File: config.mk
export PLATFORM = asap7
export DESIGN_NAME = uart_receive
export DESIGN_NICKNAME = d
export VERILOG_FILES = /design/src/rtl/uart_receive.sv
export SDC_FILE = /design/constraint.sdc
export NUM_CORES = 1
export LEC_CHECK = 0
export BUFFER_PORTS_ARGS = -buffer_cell BUFx2_ASAP7_75t_R
export CORE_MARGIN = 2
export CORE_UTILIZATION = 55
export CORNER = TC
export CTS_CLUSTER_SIZE = 40
export DETAILED_ROUTE_END_ITERATION = 10
export PLACE_DENSITY = 0.75
export SLEW_MARGIN = 20
export SYNTH_ARGS = -nofsm -noshare
export SYNTH_HDL_FRONTEND = slang
export SYNTH_SLANG_ARGS = --single-unit
File: constraint.sdc
# times in ps, capacitances in fF
create_clock -name clk -period 540 [get_ports clk]
set_input_delay 54 -clock clk [delete_from_list [all_inputs] [get_ports clk]]
set_output_delay 54 -clock clk [all_outputs]
set_load 2 [all_outputs]
File: src/rtl/uart_receive.sv
// uart_receive: 8N1 serial receiver feeding the RX FIFO.
// Recovers idle-high frames (start 0, 8 data bits LSB first, stop 1) at
// div_q clocks per bit. Flags framing and overrun errors with one-cycle pulses.
// Optional feature: define UART_RX_TIMEOUT_EN to enable the idle-timeout pulse
// on rx_timeout; without it rx_timeout is tied low.
module uart_receive #(
  parameter int SYNC_STAGES  = 2,
  parameter int TIMEOUT_BITS = 4
) (
  input  logic        clk,
  input  logic        rst_n,
  input  logic [31:0] clk_div,
  input  logic        rx,
  input  logic        fiforx_full,
  output logic        fiforx_w_en,
  output logic [7:0]  fiforx_w_data,
  output logic        frame_err,
  output logic        overrun_err,
  output logic        busy,
  output logic        rx_timeout
);

  typedef enum logic [2:0] {
    ST_IDLE  = 3'd0,
    ST_START = 3'd1,
    ST_DATA  = 3'd2,
    ST_STOP  = 3'd3,
    ST_BREAK = 3'd4
  } state_t;

  // Misconfiguration stops elaboration instead of building a broken receiver.
  if (SYNC_STAGES < 2 || TIMEOUT_BITS < 1) begin : g_param_check
    $error("uart_receive: SYNC_STAGES must be >= 2 and TIMEOUT_BITS >= 1");
  end

  state_t                 state_q, state_d;
  logic [SYNC_STAGES-1:0] sync_q, sync_d;
  logic                   rx_d_q;
  logic                   rx_s;
  logic                   start_edge_s;
  logic [31:0]            div_q, div_d;
  logic [31:0]            clk_cnt_q, clk_cnt_d;
  logic [2:0]             bit_idx_q, bit_idx_d;
  logic [7:0]             shreg_q, shreg_d;
  logic                   w_en_q, w_en_d;
  logic [7:0]             w_data_q, w_data_d;
  logic                   frame_q, frame_d;
  logic                   overrun_q, overrun_d;
  logic                   busy_q, busy_d;

  assign rx_s         = sync_q[SYNC_STAGES-1];
  assign start_edge_s = rx_d_q & ~rx_s;
  assign sync_d       = {sync_q[SYNC_STAGES-2:0], rx};

  // Next-state and next-output logic for the receive FSM.
  always_comb begin
    state_d   = state_q;
    div_d     = div_q;
    clk_cnt_d = clk_cnt_q;
    bit_idx_d = bit_idx_q;
    shreg_d   = shreg_q;
    w_en_d    = 1'b0;
    w_data_d  = w_data_q;
    frame_d   = 1'b0;
    overrun_d = 1'b0;
    case (state_q)
      ST_IDLE: begin
        if (start_edge_s) begin
          clk_cnt_d = 32'd0;
          div_d     = clk_div;
          state_d   = ST_START;
        end else begin
          state_d = ST_IDLE;
        end
      end
      ST_START: begin
        if (clk_cnt_q == (div_q >> 1) - 32'd1) begin
          if (!rx_s) begin
            clk_cnt_d = 32'd0;
            bit_idx_d = 3'd0;
            state_d   = ST_DATA;
          end else begin
            state_d = ST_IDLE;  // glitch shorter than half a bit
          end
        end else begin
          clk_cnt_d = clk_cnt_q + 32'd1;
        end
      end
      ST_DATA: begin
        if (clk_cnt_q == div_q - 32'd1) begin
          shreg_d   = {rx_s, shreg_q[7:1]};
          clk_cnt_d = 32'd0;
          if (bit_idx_q == 3'd7) begin
            state_d = ST_STOP;
          end else begin
            bit_idx_d = bit_idx_q + 3'd1;
          end
        end else begin
          clk_cnt_d = clk_cnt_q + 32'd1;
        end
      end
      ST_STOP: begin
        if (clk_cnt_q == div_q - 32'd1) begin
          clk_cnt_d = 32'd0;
          if (rx_s) begin
            if (!fiforx_full) begin
              w_en_d   = 1'b1;
              w_data_d = shreg_q;
            end else begin
              overrun_d = 1'b1;
            end
            state_d = ST_IDLE;
          end else begin
            frame_d = 1'b1;
            state_d = ST_BREAK;
          end
        end else begin
          clk_cnt_d = clk_cnt_q + 32'd1;
        end
      end
      ST_BREAK: begin
        // Hold off until the line is released so a long low is not a new start.
        if (rx_s) begin
          state_d = ST_IDLE;
        end else begin
          state_d = ST_BREAK;
        end
      end
      default: begin
        state_d   = ST_IDLE;
        clk_cnt_d = 32'd0;
        bit_idx_d = 3'd0;
        shreg_d   = 8'h00;
      end
    endcase
    busy_d = (state_d != ST_IDLE);
  end

  // Synchronizer, FSM state, datapath and registered outputs.
  always_ff @(posedge clk or negedge rst_n) begin
    if (!rst_n) begin
      sync_q    <= {SYNC_STAGES{1'b1}};
      rx_d_q    <= 1'b1;
      state_q   <= ST_IDLE;
      div_q     <= 32'd0;
      clk_cnt_q <= 32'd0;
      bit_idx_q <= 3'd0;
      shreg_q   <= 8'h00;
      w_en_q    <= 1'b0;
      w_data_q  <= 8'h00;
      frame_q   <= 1'b0;
      overrun_q <= 1'b0;
      busy_q    <= 1'b0;
    end else begin
      sync_q    <= sync_d;
      rx_d_q    <= rx_s;
      state_q   <= state_d;
      div_q     <= div_d;
      clk_cnt_q <= clk_cnt_d;
      bit_idx_q <= bit_idx_d;
      shreg_q   <= shreg_d;
      w_en_q    <= w_en_d;
      w_data_q  <= w_data_d;
      frame_q   <= frame_d;
      overrun_q <= overrun_d;
      busy_q    <= busy_d;
    end
  end

  assign fiforx_w_en   = w_en_q;
  assign fiforx_w_data = w_data_q;
  assign frame_err     = frame_q;
  assign overrun_err   = overrun_q;
  assign busy          = busy_q;

`ifdef UART_RX_TIMEOUT_EN
  localparam int TO_LAST = TIMEOUT_BITS - 1;

  logic        armed_q, armed_d;
  logic [31:0] to_clk_q, to_clk_d;
  logic [31:0] to_bits_q, to_bits_d;
  logic        to_pulse_q, to_pulse_d;

  // Idle timeout: count bit periods in IDLE while armed by a completed write.
  always_comb begin
    armed_d    = armed_q;
    to_clk_d   = to_clk_q;
    to_bits_d  = to_bits_q;
    to_pulse_d = 1'b0;
    if (w_en_d) begin
      armed_d = 1'b1;
    end else begin
      armed_d = armed_q;
    end
    if (state_q == ST_IDLE && !start_edge_s && armed_q) begin
      if (to_clk_q == div_q - 32'd1) begin
        to_clk_d = 32'd0;
        if (to_bits_q == 32'(TO_LAST)) begin
          to_pulse_d = 1'b1;
          armed_d    = 1'b0;
          to_bits_d  = 32'd0;
        end else begin
          to_bits_d = to_bits_q + 32'd1;
        end
      end else begin
        to_clk_d = to_clk_q + 32'd1;
      end
    end else begin
      to_clk_d  = 32'd0;
      to_bits_d = 32'd0;
    end
  end

  // Timeout counter state and registered pulse.
  always_ff @(posedge clk or negedge rst_n) begin
    if (!rst_n) begin
      armed_q    <= 1'b0;
      to_clk_q   <= 32'd0;
      to_bits_q  <= 32'd0;
      to_pulse_q <= 1'b0;
    end else begin
      armed_q    <= armed_d;
      to_clk_q   <= to_clk_d;
      to_bits_q  <= to_bits_d;
      to_pulse_q <= to_pulse_d;
    end
  end

  assign rx_timeout = to_pulse_q;
`else
  assign rx_timeout = 1'b0;
`endif

endmodule

# After elaboration in Yosys (flattened, before gate mapping)
# Cells that the tools add are included.
[op_classes]
n_addsub = 4
mul = 0
div_mod_pow = 0
magnitude_cmp = 0
eq_ne = 13
shift = 0
mux = 31
bitwise_logic = 6
reduce_logical = 10
[ops]
columns = ["cell", "count"]
rows = [
  ["32-bit 2-to-1 mux", 4],
  ["32-bit one-hot mux with 4 select lines", 1],
  ["32-bit equality test", 2],
  ["32-bit by 1-bit adder with 32-bit output (second input constant)", 1],
  ["31-bit by 1-bit subtractor with 32-bit output (second input constant)", 1],
  ["32-bit by 1-bit subtractor with 32-bit output (second input constant)", 1],
  ["3-bit 2-to-1 mux", 9],
  ["8-bit one-hot mux with 2 select lines", 1],
  ["3-bit one-hot mux with 5 select lines", 1],
  ["1-bit 2-to-1 mux", 12],
  ["2-bit inequality test (second input constant)", 5],
  ["3-bit one-hot mux with 3 select lines", 1],
  ["8-bit 2-to-1 mux", 1],
  ["3-bit by 2-bit equality test with 1-bit output (second input constant)", 2],
  ["3-bit equality test (second input constant)", 2],
  ["1-bit NOT", 5],
  ["5-bit AND reduction", 1],
  ["2-bit AND reduction", 2],
  ["4-bit AND reduction", 1],
  ["4-bit OR reduction", 1],
  ["3-bit by 1-bit adder with 3-bit output (second input constant)", 1],
  ["3-bit by 1-bit equality test with 1-bit output (second input constant)", 1],
  ["3-bit zero test", 1],
  ["3-bit inequality test (second input constant)", 1],
  ["6 further kinds", 6],
]
[totals]
regBits = 93
latchBits = 0
ram_bits = 0
romBits = 0
input_bits = 36
out_inout_bits = 13
word_cells = 76
memories = 0

# Depth between registers and ports, before layout
# Gate-level depths: netlist (run 1).
[logic_depth]
word_depth = 5
ltp_mapped = 14
depth_no_buf = 9

# Least setup slack after synthesis (run 1)
# OpenSTA, ideal clock, no wires.
[synth_path]
path_type = "flip-flop to flip-flop"
startpoint = "reg div_q[2]"
endpoint = "reg clk_cnt_q[26]"
setup_ps = 28.5
t_arrival_ps = 464.1
required_time_ps = 511.5
slack_ps = 47.5
path_stages_with_launch = 14
n_path_buf = 4
period_less_slack_ps = 492.5
cell_sequence = "DFFASRHQNx1 -> BUFx4f -> AND4x1 -> BUFx6f -> AND5x2 -> AND4x1 -> XNOR2x2 -> OR5x1 -> OR5x1 -> AOI22x1 -> BUFx3 -> BUFx3 -> AOI21x1 -> OAI22x1"
[synth_between]
elab_chain_cells = 4
elab_cells_between_ends = 9
cone_classes = "2 x add/sub; 3 x eq/ne; 3 x mux; 1 x reduce/logical"
[synth_lines]
columns = ["element", "line", "source"]
rows = [
  ["from (decl)", "41", "logic [31:0] div_q, div_d;"],
  ["from (signal assigned)", "158", "div_q <= div_d;"],
  ["32-bit by 1-bit subtractor with 32-bit output / 31-bit by 1-bit subtractor with 32-bit output (equally long branches)", "90, 103, 77", ""],
  ["32-bit equality test, on equally long branches", "90, 103, 77", ""],
  ["32-bit 2-to-1 mux, or another cell as far along", "90, 103", ""],
  ["32-bit one-hot mux with 4 select lines / 3-bit AND reduction (equally long branches)", "--", ""],
  ["to (signal assigned)", "159", "clk_cnt_q <= clk_cnt_d;"],
  ["to (decl)", "42", "logic [31:0] clk_cnt_q, clk_cnt_d;"],
]
# Parallel ways exist; a longest one is shown, timed or not.
# A chain may end at the register's enable or synchronous reset.

# Worst setup path in the final report (run 1)
[layout_path]
startpoint = "reg div_q[1]"
endpoint = "reg clk_cnt_q[5]"
# Same word-level chain as after synthesis.

==> run_summary.xml, run 1 <==
<?xml version="1.0" encoding="UTF-8"?>
<metrics>
  <group name="sta">
    <metric name="setup_viols_final" unit="">0</metric>
    <metric name="achievable-frequency" unit="MHz">1923</metric>
    <metric name="layout_min_cycle_time" unit="ps">519.9</metric>
    <metric name="actual_transition_at_the_worst_max_transition_pin" unit="ps">227.5</metric>
    <metric name="max_slew_margin" unit="">0.2889</metric>
    <metric name="fin_hold_ws" unit="ps">1.062</metric>
    <metric name="setup_repair_after_global_routing_missed_its_margin" unit="">no</metric>
    <metric name="timing_max_transition_violations_final" unit="">0</metric>
    <metric name="timing.final.hold_violations" unit="">0</metric>
    <metric name="post-route-worst-setup-slack" unit="ps">20.07</metric>
    <metric name="final.period_utilization" unit="">0.9628</metric>
    <metric name="skew" unit="ps">5.405</metric>
    <metric name="finalSetupTns" unit="ps">0</metric>
  </group>
  <group name="flow_run">
    <metric name="drv.max_cap_violation_count" unit="">0</metric>
  </group>
  <group name="logic_synthesis">
    <metric name="sequential_cell_area_fraction_in_the_yosys_report" unit="">0.3307</metric>
    <metric name="synth-seq-cells" unit="">93</metric>
    <metric name="yosys.area.top_type_share" unit="">0.3307</metric>
    <metric name="synth.avg_cell_area" unit="sq um">0.1370</metric>
    <metric name="yosysUniqueCellTypes" unit="">36</metric>
    <metric name="synth_top_cells_by_area" unit="">DFFASRHQNx1_ASAP7_75t_R (33%), XNOR2x2_ASAP7_75t_R (12%), AO21x1_ASAP7_75t_R (7.5%), XOR2x2_ASAP7_75t_R (4.7%), AND4x1_ASAP7_75t_R (4.1%)</metric>
    <metric name="synthDominantAreaCellType" unit="">DFFASRHQNx1_ASAP7_75t_R</metric>
    <metric name="synthesis.yosys.warnings" unit="">1</metric>
    <metric name="synth.cell_area" unit="sq um">106.6</metric>
    <metric name="syn-instance-count" unit="">778</metric>
  </group>
  <group name="die">
    <metric name="design.die.area" unit="sq um">321.2</metric>
    <metric name="die-height" unit="um">17.92</metric>
    <metric name="io_pins" unit="">49</metric>
    <metric name="die_x" unit="um">17.92</metric>
    <metric name="fp.coreArea" unit="sq um">186.6</metric>
    <metric name="effective_utilization_at_floorplan" unit="">0.5713</metric>
    <metric name="num_rows" unit="">50</metric>
  </group>
  <group name="global_route">
    <metric name="grt_pass1_wl" unit="um">3519</metric>
    <metric name="first_global_vias" unit="">7031</metric>
    <metric name="layer_with_the_highest_usage_after_global_routing" unit="">M2</metric>
    <metric name="grt_remaining_overflow" unit="">0</metric>
    <metric name="gr-usage-m3" unit="">0.1765</metric>
    <metric name="grt_start_max_net_pins" unit="">66</metric>
    <metric name="use_m2" unit="">0.1861</metric>
    <metric name="groute.layer.m4.usage" unit="">0.01859</metric>
    <metric name="grt_util_all_layers" unit="">0.08301</metric>
  </group>
  <group name="worst_hold_path">
    <metric name="worst_hold_path_type" unit="">in2async</metric>
  </group>
  <group name="drt">
    <metric name="drt_iter0_drcs" unit="">244</metric>
    <metric name="wl_per_cell" unit="um">2.159</metric>
    <metric name="drc_errors" unit="">0</metric>
    <metric name="routed-wl-m3" unit="um">1173</metric>
    <metric name="avgViaCountPerCell" unit="">7.516</metric>
    <metric name="m4RoutedLength" unit="um">209</metric>
    <metric name="m2_length" unit="um">833</metric>
    <metric name="drt-total-wl" unit="um">2273</metric>
    <metric name="detail-route-antenna-nets" unit="">0</metric>
    <metric name="routed-via-count" unit="">7914</metric>
    <metric name="detailedRoute.firstPassIterationCount" unit="">4</metric>
  </group>
  <group name="cells_and_area">
    <metric name="final_cells" unit="">1053</metric>
    <metric name="multi_input_logic_area" unit="sq um">62.96</metric>
    <metric name="fillers" unit="">955</metric>
    <metric name="layout.cells.most_common_list" unit="">DFFASRHQNx1_ASAP7_75t_R (93), TIEHIx1_ASAP7_75t_R (93), AO21x1_ASAP7_75t_R (91), BUFx2_ASAP7_75t_R (80), XNOR2x2_ASAP7_75t_R (78)</metric>
    <metric name="net_total_in_the_final_layout" unit="">984</metric>
    <metric name="insertedDiodeCount" unit="">0</metric>
    <metric name="layout.core_utilization" unit="">0.6434</metric>
    <metric name="final_area" unit="sq um">120.1</metric>
    <metric name="layout-area-overhead-vs-synth" unit="%">12.62</metric>
    <metric name="share_of_layout_cells_above_drive_strength_1" unit="">0.3368</metric>
    <metric name="sequential_cell_area_in_the_final_layout" unit="sq um">35.25</metric>
  </group>
  <group name="critical_path">
    <metric name="reg2reg_to" unit="">clk_cnt_q[5]</metric>
    <metric name="cp_data_arrival_time" unit="ps">583</metric>
    <metric name="timing.setup.critical_path_class" unit="">reg2reg</metric>
    <metric name="worst_setup_path_end" unit="">clk_cnt_q[5]</metric>
    <metric name="endpoint_kind" unit="">flop</metric>
    <metric name="req_time_crit_path" unit="ps">603</metric>
    <metric name="critPathLaunch" unit="">div_q[1]</metric>
    <metric name="worst_r2r_path_depth" unit="">11</metric>
    <metric name="crit-reg2reg-launch" unit="">div_q[1]</metric>
    <metric name="worst_setup_path_start_kind" unit="">flop</metric>
    <metric name="worstPathMaxFanout" unit="">20</metric>
    <metric name="setup.reg_to_reg.worst_slack" unit="ps">20</metric>
  </group>
  <group name="power">
    <metric name="power_switching_share" unit="">0.4224</metric>
    <metric name="power.share.sequential" unit="">0.236</metric>
    <metric name="p_leak" unit="nW">86.58</metric>
    <metric name="power.switching" unit="uW">460.7</metric>
    <metric name="clock_power_share" unit="">0.104</metric>
    <metric name="totalPowerFinal" unit="mW">1.091</metric>
    <metric name="p_int" unit="uW">629.8</metric>
    <metric name="maximum_vdd_drop" unit="V">0.002832</metric>
    <metric name="power.density" unit="nW/um^2">9084</metric>
    <metric name="comb_power_share" unit="">0.660</metric>
  </group>
  <group name="cts">
    <metric name="number_of_sinks_driven_by_the_clock_tree" unit="">93</metric>
    <metric name="clkSlewWorstSetupHoldPaths" unit="ps">31</metric>
    <metric name="clkLatencyLatePin" unit="ps">68</metric>
    <metric name="cts-buffers-inserted" unit="">9</metric>
    <metric name="clk_root_buffer_cell" unit="">BUFx4_ASAP7_75t_R</metric>
    <metric name="clockBufferDepth" unit="">2</metric>
    <metric name="clock_tree.htree_level_count" unit="">3</metric>
    <metric name="tritoncts_clock_tree" unit="">built</metric>
  </group>
  <group name="placement">
    <metric name="post-dp-hpwl" unit="um">1764</metric>
    <metric name="gp_congestion" unit="">0.6380</metric>
    <metric name="placed_cells" unit="">1001</metric>
    <metric name="place_ws" unit="ps">16.08</metric>
    <metric name="place.port_buffers" unit="">47</metric>
    <metric name="dpl-instance-area" unit="sq um">115.6</metric>
  </group>
  <group name="outcome">
    <metric name="outcome" unit="">finished clean</metric>
  </group>
</metrics>
[layout make-up]
class,count,share of cell area
Multi-Input combinational cell,555,0.5243
Sequential cell,93,0.2936
Timing Repair Buffer,126,0.08367
Tie cell,94,0.03424
Inverter,69,0.02514
Tap cell,100,0.02429
Clock buffer,10,0.008257
Clock inverter,6,0.006436
[logic make-up (layout without fill, tap and decap cells)]
logic type	after synthesis	after routing	synth area share
buffers and inverters	128	211	0.07823
flip-flops	93	93	0.3307
XOR/XNOR	109	109	0.1640
AO/OA/AOI/OAI	164	164	0.1614
other	2	94	0.0008206
AND/OR/NAND/NOR	282	282	0.2649
[flip-flops by register name, indices dropped and copies added, names as in the netlist]
signal         flops
div_q             32
shreg_q            8
state_q            3
overrun_err        1
bit_idx_q          3
rx_d_q             1
sync_q             2
clk_cnt_q         32
busy               1
fiforx_w_data      8
fiforx_w_en        1
frame_err          1
[Yosys cell counts]
cell type	instances
TIEHIx1_ASAP7_75t_R	1
AO22x2_ASAP7_75t_R	3
BUFx2_ASAP7_75t_R	35
AND4x1_ASAP7_75t_R	43
BUFx6f_ASAP7_75t_R	4
OA211x2_ASAP7_75t_R	4
OR5x1_ASAP7_75t_R	11
AOI211x1_ASAP7_75t_R	3
INVx1_ASAP7_75t_R	69
AO211x2_ASAP7_75t_R	4
AO221x1_ASAP7_75t_R	4
DFFASRHQNx1_ASAP7_75t_R	93
OR2x2_ASAP7_75t_R	10
NAND2x1_ASAP7_75t_R	24
AND5x2_ASAP7_75t_R	6
XOR2x2_ASAP7_75t_R	31
TIELOx1_ASAP7_75t_R	1
AND3x1_ASAP7_75t_R	42
OAI22x1_ASAP7_75t_R	2
OR3x1_ASAP7_75t_R	28
BUFx4f_ASAP7_75t_R	3
OAI21x1_ASAP7_75t_R	7
AO32x1_ASAP7_75t_R	2
OA21x2_ASAP7_75t_R	16
NAND3x1_ASAP7_75t_R	5
BUFx3_ASAP7_75t_R	15
NOR2x1_ASAP7_75t_R	47
OR4x1_ASAP7_75t_R	14
AOI22x1_ASAP7_75t_R	2
BUFx12f_ASAP7_75t_R	2
AOI21x1_ASAP7_75t_R	26
XNOR2x2_ASAP7_75t_R	78
AND2x2_ASAP7_75t_R	25
AND5x1_ASAP7_75t_R	26
NOR3x1_ASAP7_75t_R	1
AO21x1_ASAP7_75t_R	91
[routing by layer]
| metal | up-vias | part of all wire |
|---|---|---|
| M1 | 2966 | - |
| M2 | 4367 | 0.37 |
| M3 | 532 | 0.52 |
| M4 | 49 | 0.092 |
| M5 | 0 | 0.025 |
| M6 | 0 | 0 |
| M7 | - | 0 |
[power by group through the flow]
stage          registers [mW]  clock network, mW  logic, mW
2_1_floorplan           0.242                  0      0.642
3_3_place_gp            0.260                  0      0.695
3_5_place_dp            0.262                  0      0.704
4_1_cts                 0.256              0.116      0.707
5_1_grt                 0.260              0.122      0.741
6_report                0.257              0.114      0.719
[worst max-delay path, cell delays in order (launching register included)]
cell and delay [ps]:
DFFASRHQNx1_ASAP7_75t_R 71, AND4x1_ASAP7_75t_R 38, BUFx6f_ASAP7_75t_R 28, AND5x2_ASAP7_75t_R 56, AND4x1_ASAP7_75t_R 37, XNOR2x2_ASAP7_75t_R 36
OR5x1_ASAP7_75t_R 48, OR5x1_ASAP7_75t_R 56, AO22x2_ASAP7_75t_R 51, BUFx3_ASAP7_75t_R 37, AND4x1_ASAP7_75t_R 22, AO221x1_ASAP7_75t_R 30
[how the worst min path moves through the flow]
stage	start	to	cells after the start
2_1_floorplan	rst_n	rx_d_q	0
6_report	rst_n	state_q[1]	1
4_1_cts	clk_div[21]	div_q[21]	2
5_1_grt	clk_div[28]	div_q[28]	2
3_5_place_dp	sync_q[0]	sync_q[1]	1
3_3_place_gp	sync_q[0]	sync_q[1]	1
[timing repair]
item | CTS | global route
hold endpoints to repair | 3 | 29
endpoints found under the setup margin | 0 | 7
setup buffers | 0 | 3
gates resized for setup | 0 | 2
hold buffers | 4 | 29
(Power assumes the default switching activity.)
==> run 2: changes to the inputs <==
Settings changed: ABC_CLOCK_PERIOD_IN_PS set to 540, CORE_ASPECT_RATIO set to 1.75, CTS_BUF_LIST set to BUFx4_ASAP7_75t_R.
==> run_summary.xml, run 2 (same netlist as run 1, synthesis figures left out) <==
<?xml version="1.0" encoding="UTF-8"?>
<metrics>
  <group name="global_route">
    <metric name="grt_util_all_layers" unit="">0.08903</metric>
    <metric name="first_global_vias" unit="">7386</metric>
    <metric name="grt_remaining_overflow" unit="">0</metric>
    <metric name="grt_pass1_wl" unit="um">3723</metric>
    <metric name="grt_start_max_net_pins" unit="">65</metric>
  </group>
  <group name="cts">
    <metric name="clk_root_buffer_cell" unit="">BUFx4_ASAP7_75t_R</metric>
    <metric name="tritoncts_clock_tree" unit="">built</metric>
    <metric name="cts-buffers-inserted" unit="">9</metric>
    <metric name="clock_tree.htree_level_count" unit="">3</metric>
    <metric name="clockBufferDepth" unit="">2</metric>
    <metric name="clkLatencyLatePin" unit="ps">69</metric>
    <metric name="number_of_sinks_driven_by_the_clock_tree" unit="">93</metric>
    <metric name="setup_fix_bufs_post_cts" unit="">0</metric>
    <metric name="clkSlewWorstSetupHoldPaths" unit="ps">26</metric>
  </group>
  <group name="critical_path">
    <metric name="req_time_crit_path" unit="ps">603</metric>
    <metric name="cp_data_arrival_time" unit="ps">589</metric>
    <metric name="setup.reg_to_reg.worst_slack" unit="ps">13</metric>
    <metric name="reg2reg_to" unit="">clk_cnt_q[27]</metric>
    <metric name="worst_setup_path_start_kind" unit="">flop</metric>
    <metric name="crit-reg2reg-launch" unit="">div_q[9]</metric>
    <metric name="endpoint_kind" unit="">flop</metric>
    <metric name="critPathLaunch" unit="">div_q[9]</metric>
    <metric name="timing.setup.critical_path_class" unit="">reg2reg</metric>
    <metric name="worst_setup_path_end" unit="">clk_cnt_q[27]</metric>
    <metric name="worstPathMaxFanout" unit="">12</metric>
    <metric name="worst_r2r_path_depth" unit="">11</metric>
  </group>
  <group name="power">
    <metric name="power.density" unit="nW/um^2">9069</metric>
    <metric name="totalPowerFinal" unit="mW">1.086</metric>
    <metric name="maximum_vdd_drop" unit="V">0.004624</metric>
    <metric name="p_leak" unit="nW">85.65</metric>
  </group>
  <group name="die">
    <metric name="design.die.area" unit="sq um">325.6</metric>
    <metric name="num_rows" unit="">67</metric>
    <metric name="effective_utilization_at_floorplan" unit="">0.5655</metric>
    <metric name="die_x" unit="um">14.52</metric>
    <metric name="io_pins" unit="">49</metric>
    <metric name="fp.coreArea" unit="sq um">188.5</metric>
    <metric name="die-height" unit="um">22.42</metric>
  </group>
  <group name="cells_and_area">
    <metric name="multi_input_logic_area" unit="sq um">63.07</metric>
    <metric name="insertedDiodeCount" unit="">0</metric>
    <metric name="net_total_in_the_final_layout" unit="">969</metric>
    <metric name="layout-area-overhead-vs-synth" unit="%">12.29</metric>
    <metric name="layout.cells.most_common_list" unit="">DFFASRHQNx1_ASAP7_75t_R (93), TIEHIx1_ASAP7_75t_R (93), AO21x1_ASAP7_75t_R (91), XNOR2x2_ASAP7_75t_R (78), INVx1_ASAP7_75t_R (69)</metric>
    <metric name="sequential_cell_area_in_the_final_layout" unit="sq um">35.25</metric>
    <metric name="final_cells" unit="">1072</metric>
    <metric name="share_of_layout_cells_above_drive_strength_1" unit="">0.3241</metric>
    <metric name="largest_registers" unit="">clk_cnt_q (32), div_q (32)</metric>
    <metric name="fillers" unit="">959</metric>
  </group>
  <group name="drt">
    <metric name="drt_iter0_drcs" unit="">187</metric>
    <metric name="detailedRoute.firstPassIterationCount" unit="">4</metric>
    <metric name="m4RoutedLength" unit="um">201</metric>
    <metric name="detail-route-antenna-nets" unit="">0</metric>
    <metric name="avgViaCountPerCell" unit="">7.458</metric>
    <metric name="routed-wl-m3" unit="um">1428</metric>
    <metric name="drt-total-wl" unit="um">2492</metric>
    <metric name="wl_per_cell" unit="um">2.325</metric>
    <metric name="routed-via-count" unit="">7995</metric>
    <metric name="drc_errors" unit="">0</metric>
    <metric name="m2_length" unit="um">690</metric>
  </group>
  <group name="sta">
    <metric name="post-route-worst-setup-slack" unit="ps">13.16</metric>
    <metric name="max_slew_margin" unit="">0.2995</metric>
    <metric name="final.period_utilization" unit="">0.9756</metric>
    <metric name="layout_min_cycle_time" unit="ps">526.8</metric>
    <metric name="finalSetupTns" unit="ps">0</metric>
    <metric name="skew" unit="ps">5.632</metric>
    <metric name="setup_viols_final" unit="">0</metric>
    <metric name="achievable-frequency" unit="MHz">1898</metric>
    <metric name="timing.final.hold_violations" unit="">0</metric>
    <metric name="setup_repair_after_global_routing_missed_its_margin" unit="">no</metric>
    <metric name="actual_transition_at_the_worst_max_transition_pin" unit="ps">224.2</metric>
    <metric name="timing_max_transition_violations_final" unit="">0</metric>
  </group>
  <group name="worst_hold_path">
    <metric name="worst_hold_path_type" unit="">in2reg</metric>
  </group>
  <group name="outcome">
    <metric name="outcome" unit="">finished clean</metric>
  </group>
  <group name="placement">
    <metric name="gp_congestion" unit="">0.6335</metric>
    <metric name="place.port_buffers" unit="">47</metric>
    <metric name="place_ws" unit="ps">8.951</metric>
    <metric name="post-dp-hpwl" unit="um">1978</metric>
    <metric name="placed_cells" unit="">1038</metric>
  </group>
  <group name="flow_run">
    <metric name="drv.max_cap_violation_count" unit="">0</metric>
  </group>
</metrics>
==> run 2: what timing repair did <==
item                                    CTS  global route
hold buffers                              3            14
endpoints found under the setup margin    0            13
hold endpoints to repair                  2            14
gates resized for setup                   0             1
==> run 2: cell type report <==
type                            instances  area share
Multi-Input combinational cell        556      0.5269
Sequential cell                        93      0.2945
Timing Repair Buffer                  110     0.07514
Tie cell                               94     0.03434
Tap cell                              134     0.03264
Inverter                               69     0.02521
Clock buffer                            9    0.007673
Clock inverter                          7    0.003654
==> run 2: power breakdown <==
part	internal (mW)	leakage [nW]	switching, mW
combinational	0.386	69.9	0.339
clock	0.0338	1.48	0.0684
sequential	0.205	14.3	0.0529
total	0.625	85.6	0.460
==> run 2: worst min-delay path by stage <==
stage | startpoint | end | slack (ps) | depth (start not counted)
3_5_place_dp | sync_q[0] | sync_q[1] | 51 | 1
3_3_place_gp | sync_q[0] | sync_q[1] | 49 | 1
5_1_grt | clk_div[23] | div_q[23] | 0.05 | 2
2_1_floorplan | rst_n | rx_d_q | 27 | 0
6_report | clk_div[4] | div_q[4] | 3 | 2
4_1_cts | clk_div[14] | div_q[14] | 1 | 2
==> run 2: worst max-delay path, stage by stage, from the launching register on <==
cell and delay, ps:
DFFASRHQNx1_ASAP7_75t_R 63, BUFx3_ASAP7_75t_R 31, AND4x1_ASAP7_75t_R 52, AND5x1_ASAP7_75t_R 57, AND2x2_ASAP7_75t_R 28, XNOR2x2_ASAP7_75t_R 34
OR5x1_ASAP7_75t_R 47, OR5x1_ASAP7_75t_R 65, AO22x2_ASAP7_75t_R 53, BUFx3_ASAP7_75t_R 35, AND3x1_ASAP7_75t_R 19, AO221x1_ASAP7_75t_R 30
==> run 2: per-layer routing <==
metal,track usage,part of all wire,vias to the layer above
M1,-,-,2939
M2,0.1487,0.28,4400
M3,0.2135,0.57,530
M4,0.01820,0.081,117
M5,0.04292,0.063,5
M6,0.0001905,0.00040,4
M7,0.004300,0.0056,-
==> run 2: stage by stage <==
stage	utilization	hold WS (ps)	area (sq um)
3_3_place_gp	0.6204	49.08	117.0
3_5_place_dp	0.6204	50.53	117.0
2_1_floorplan	-	27.33	110.6
4_1_cts	0.6288	1.166	118.6
6_report	0.6350	2.847	119.7
5_1_grt	0.6350	0.04821	119.7
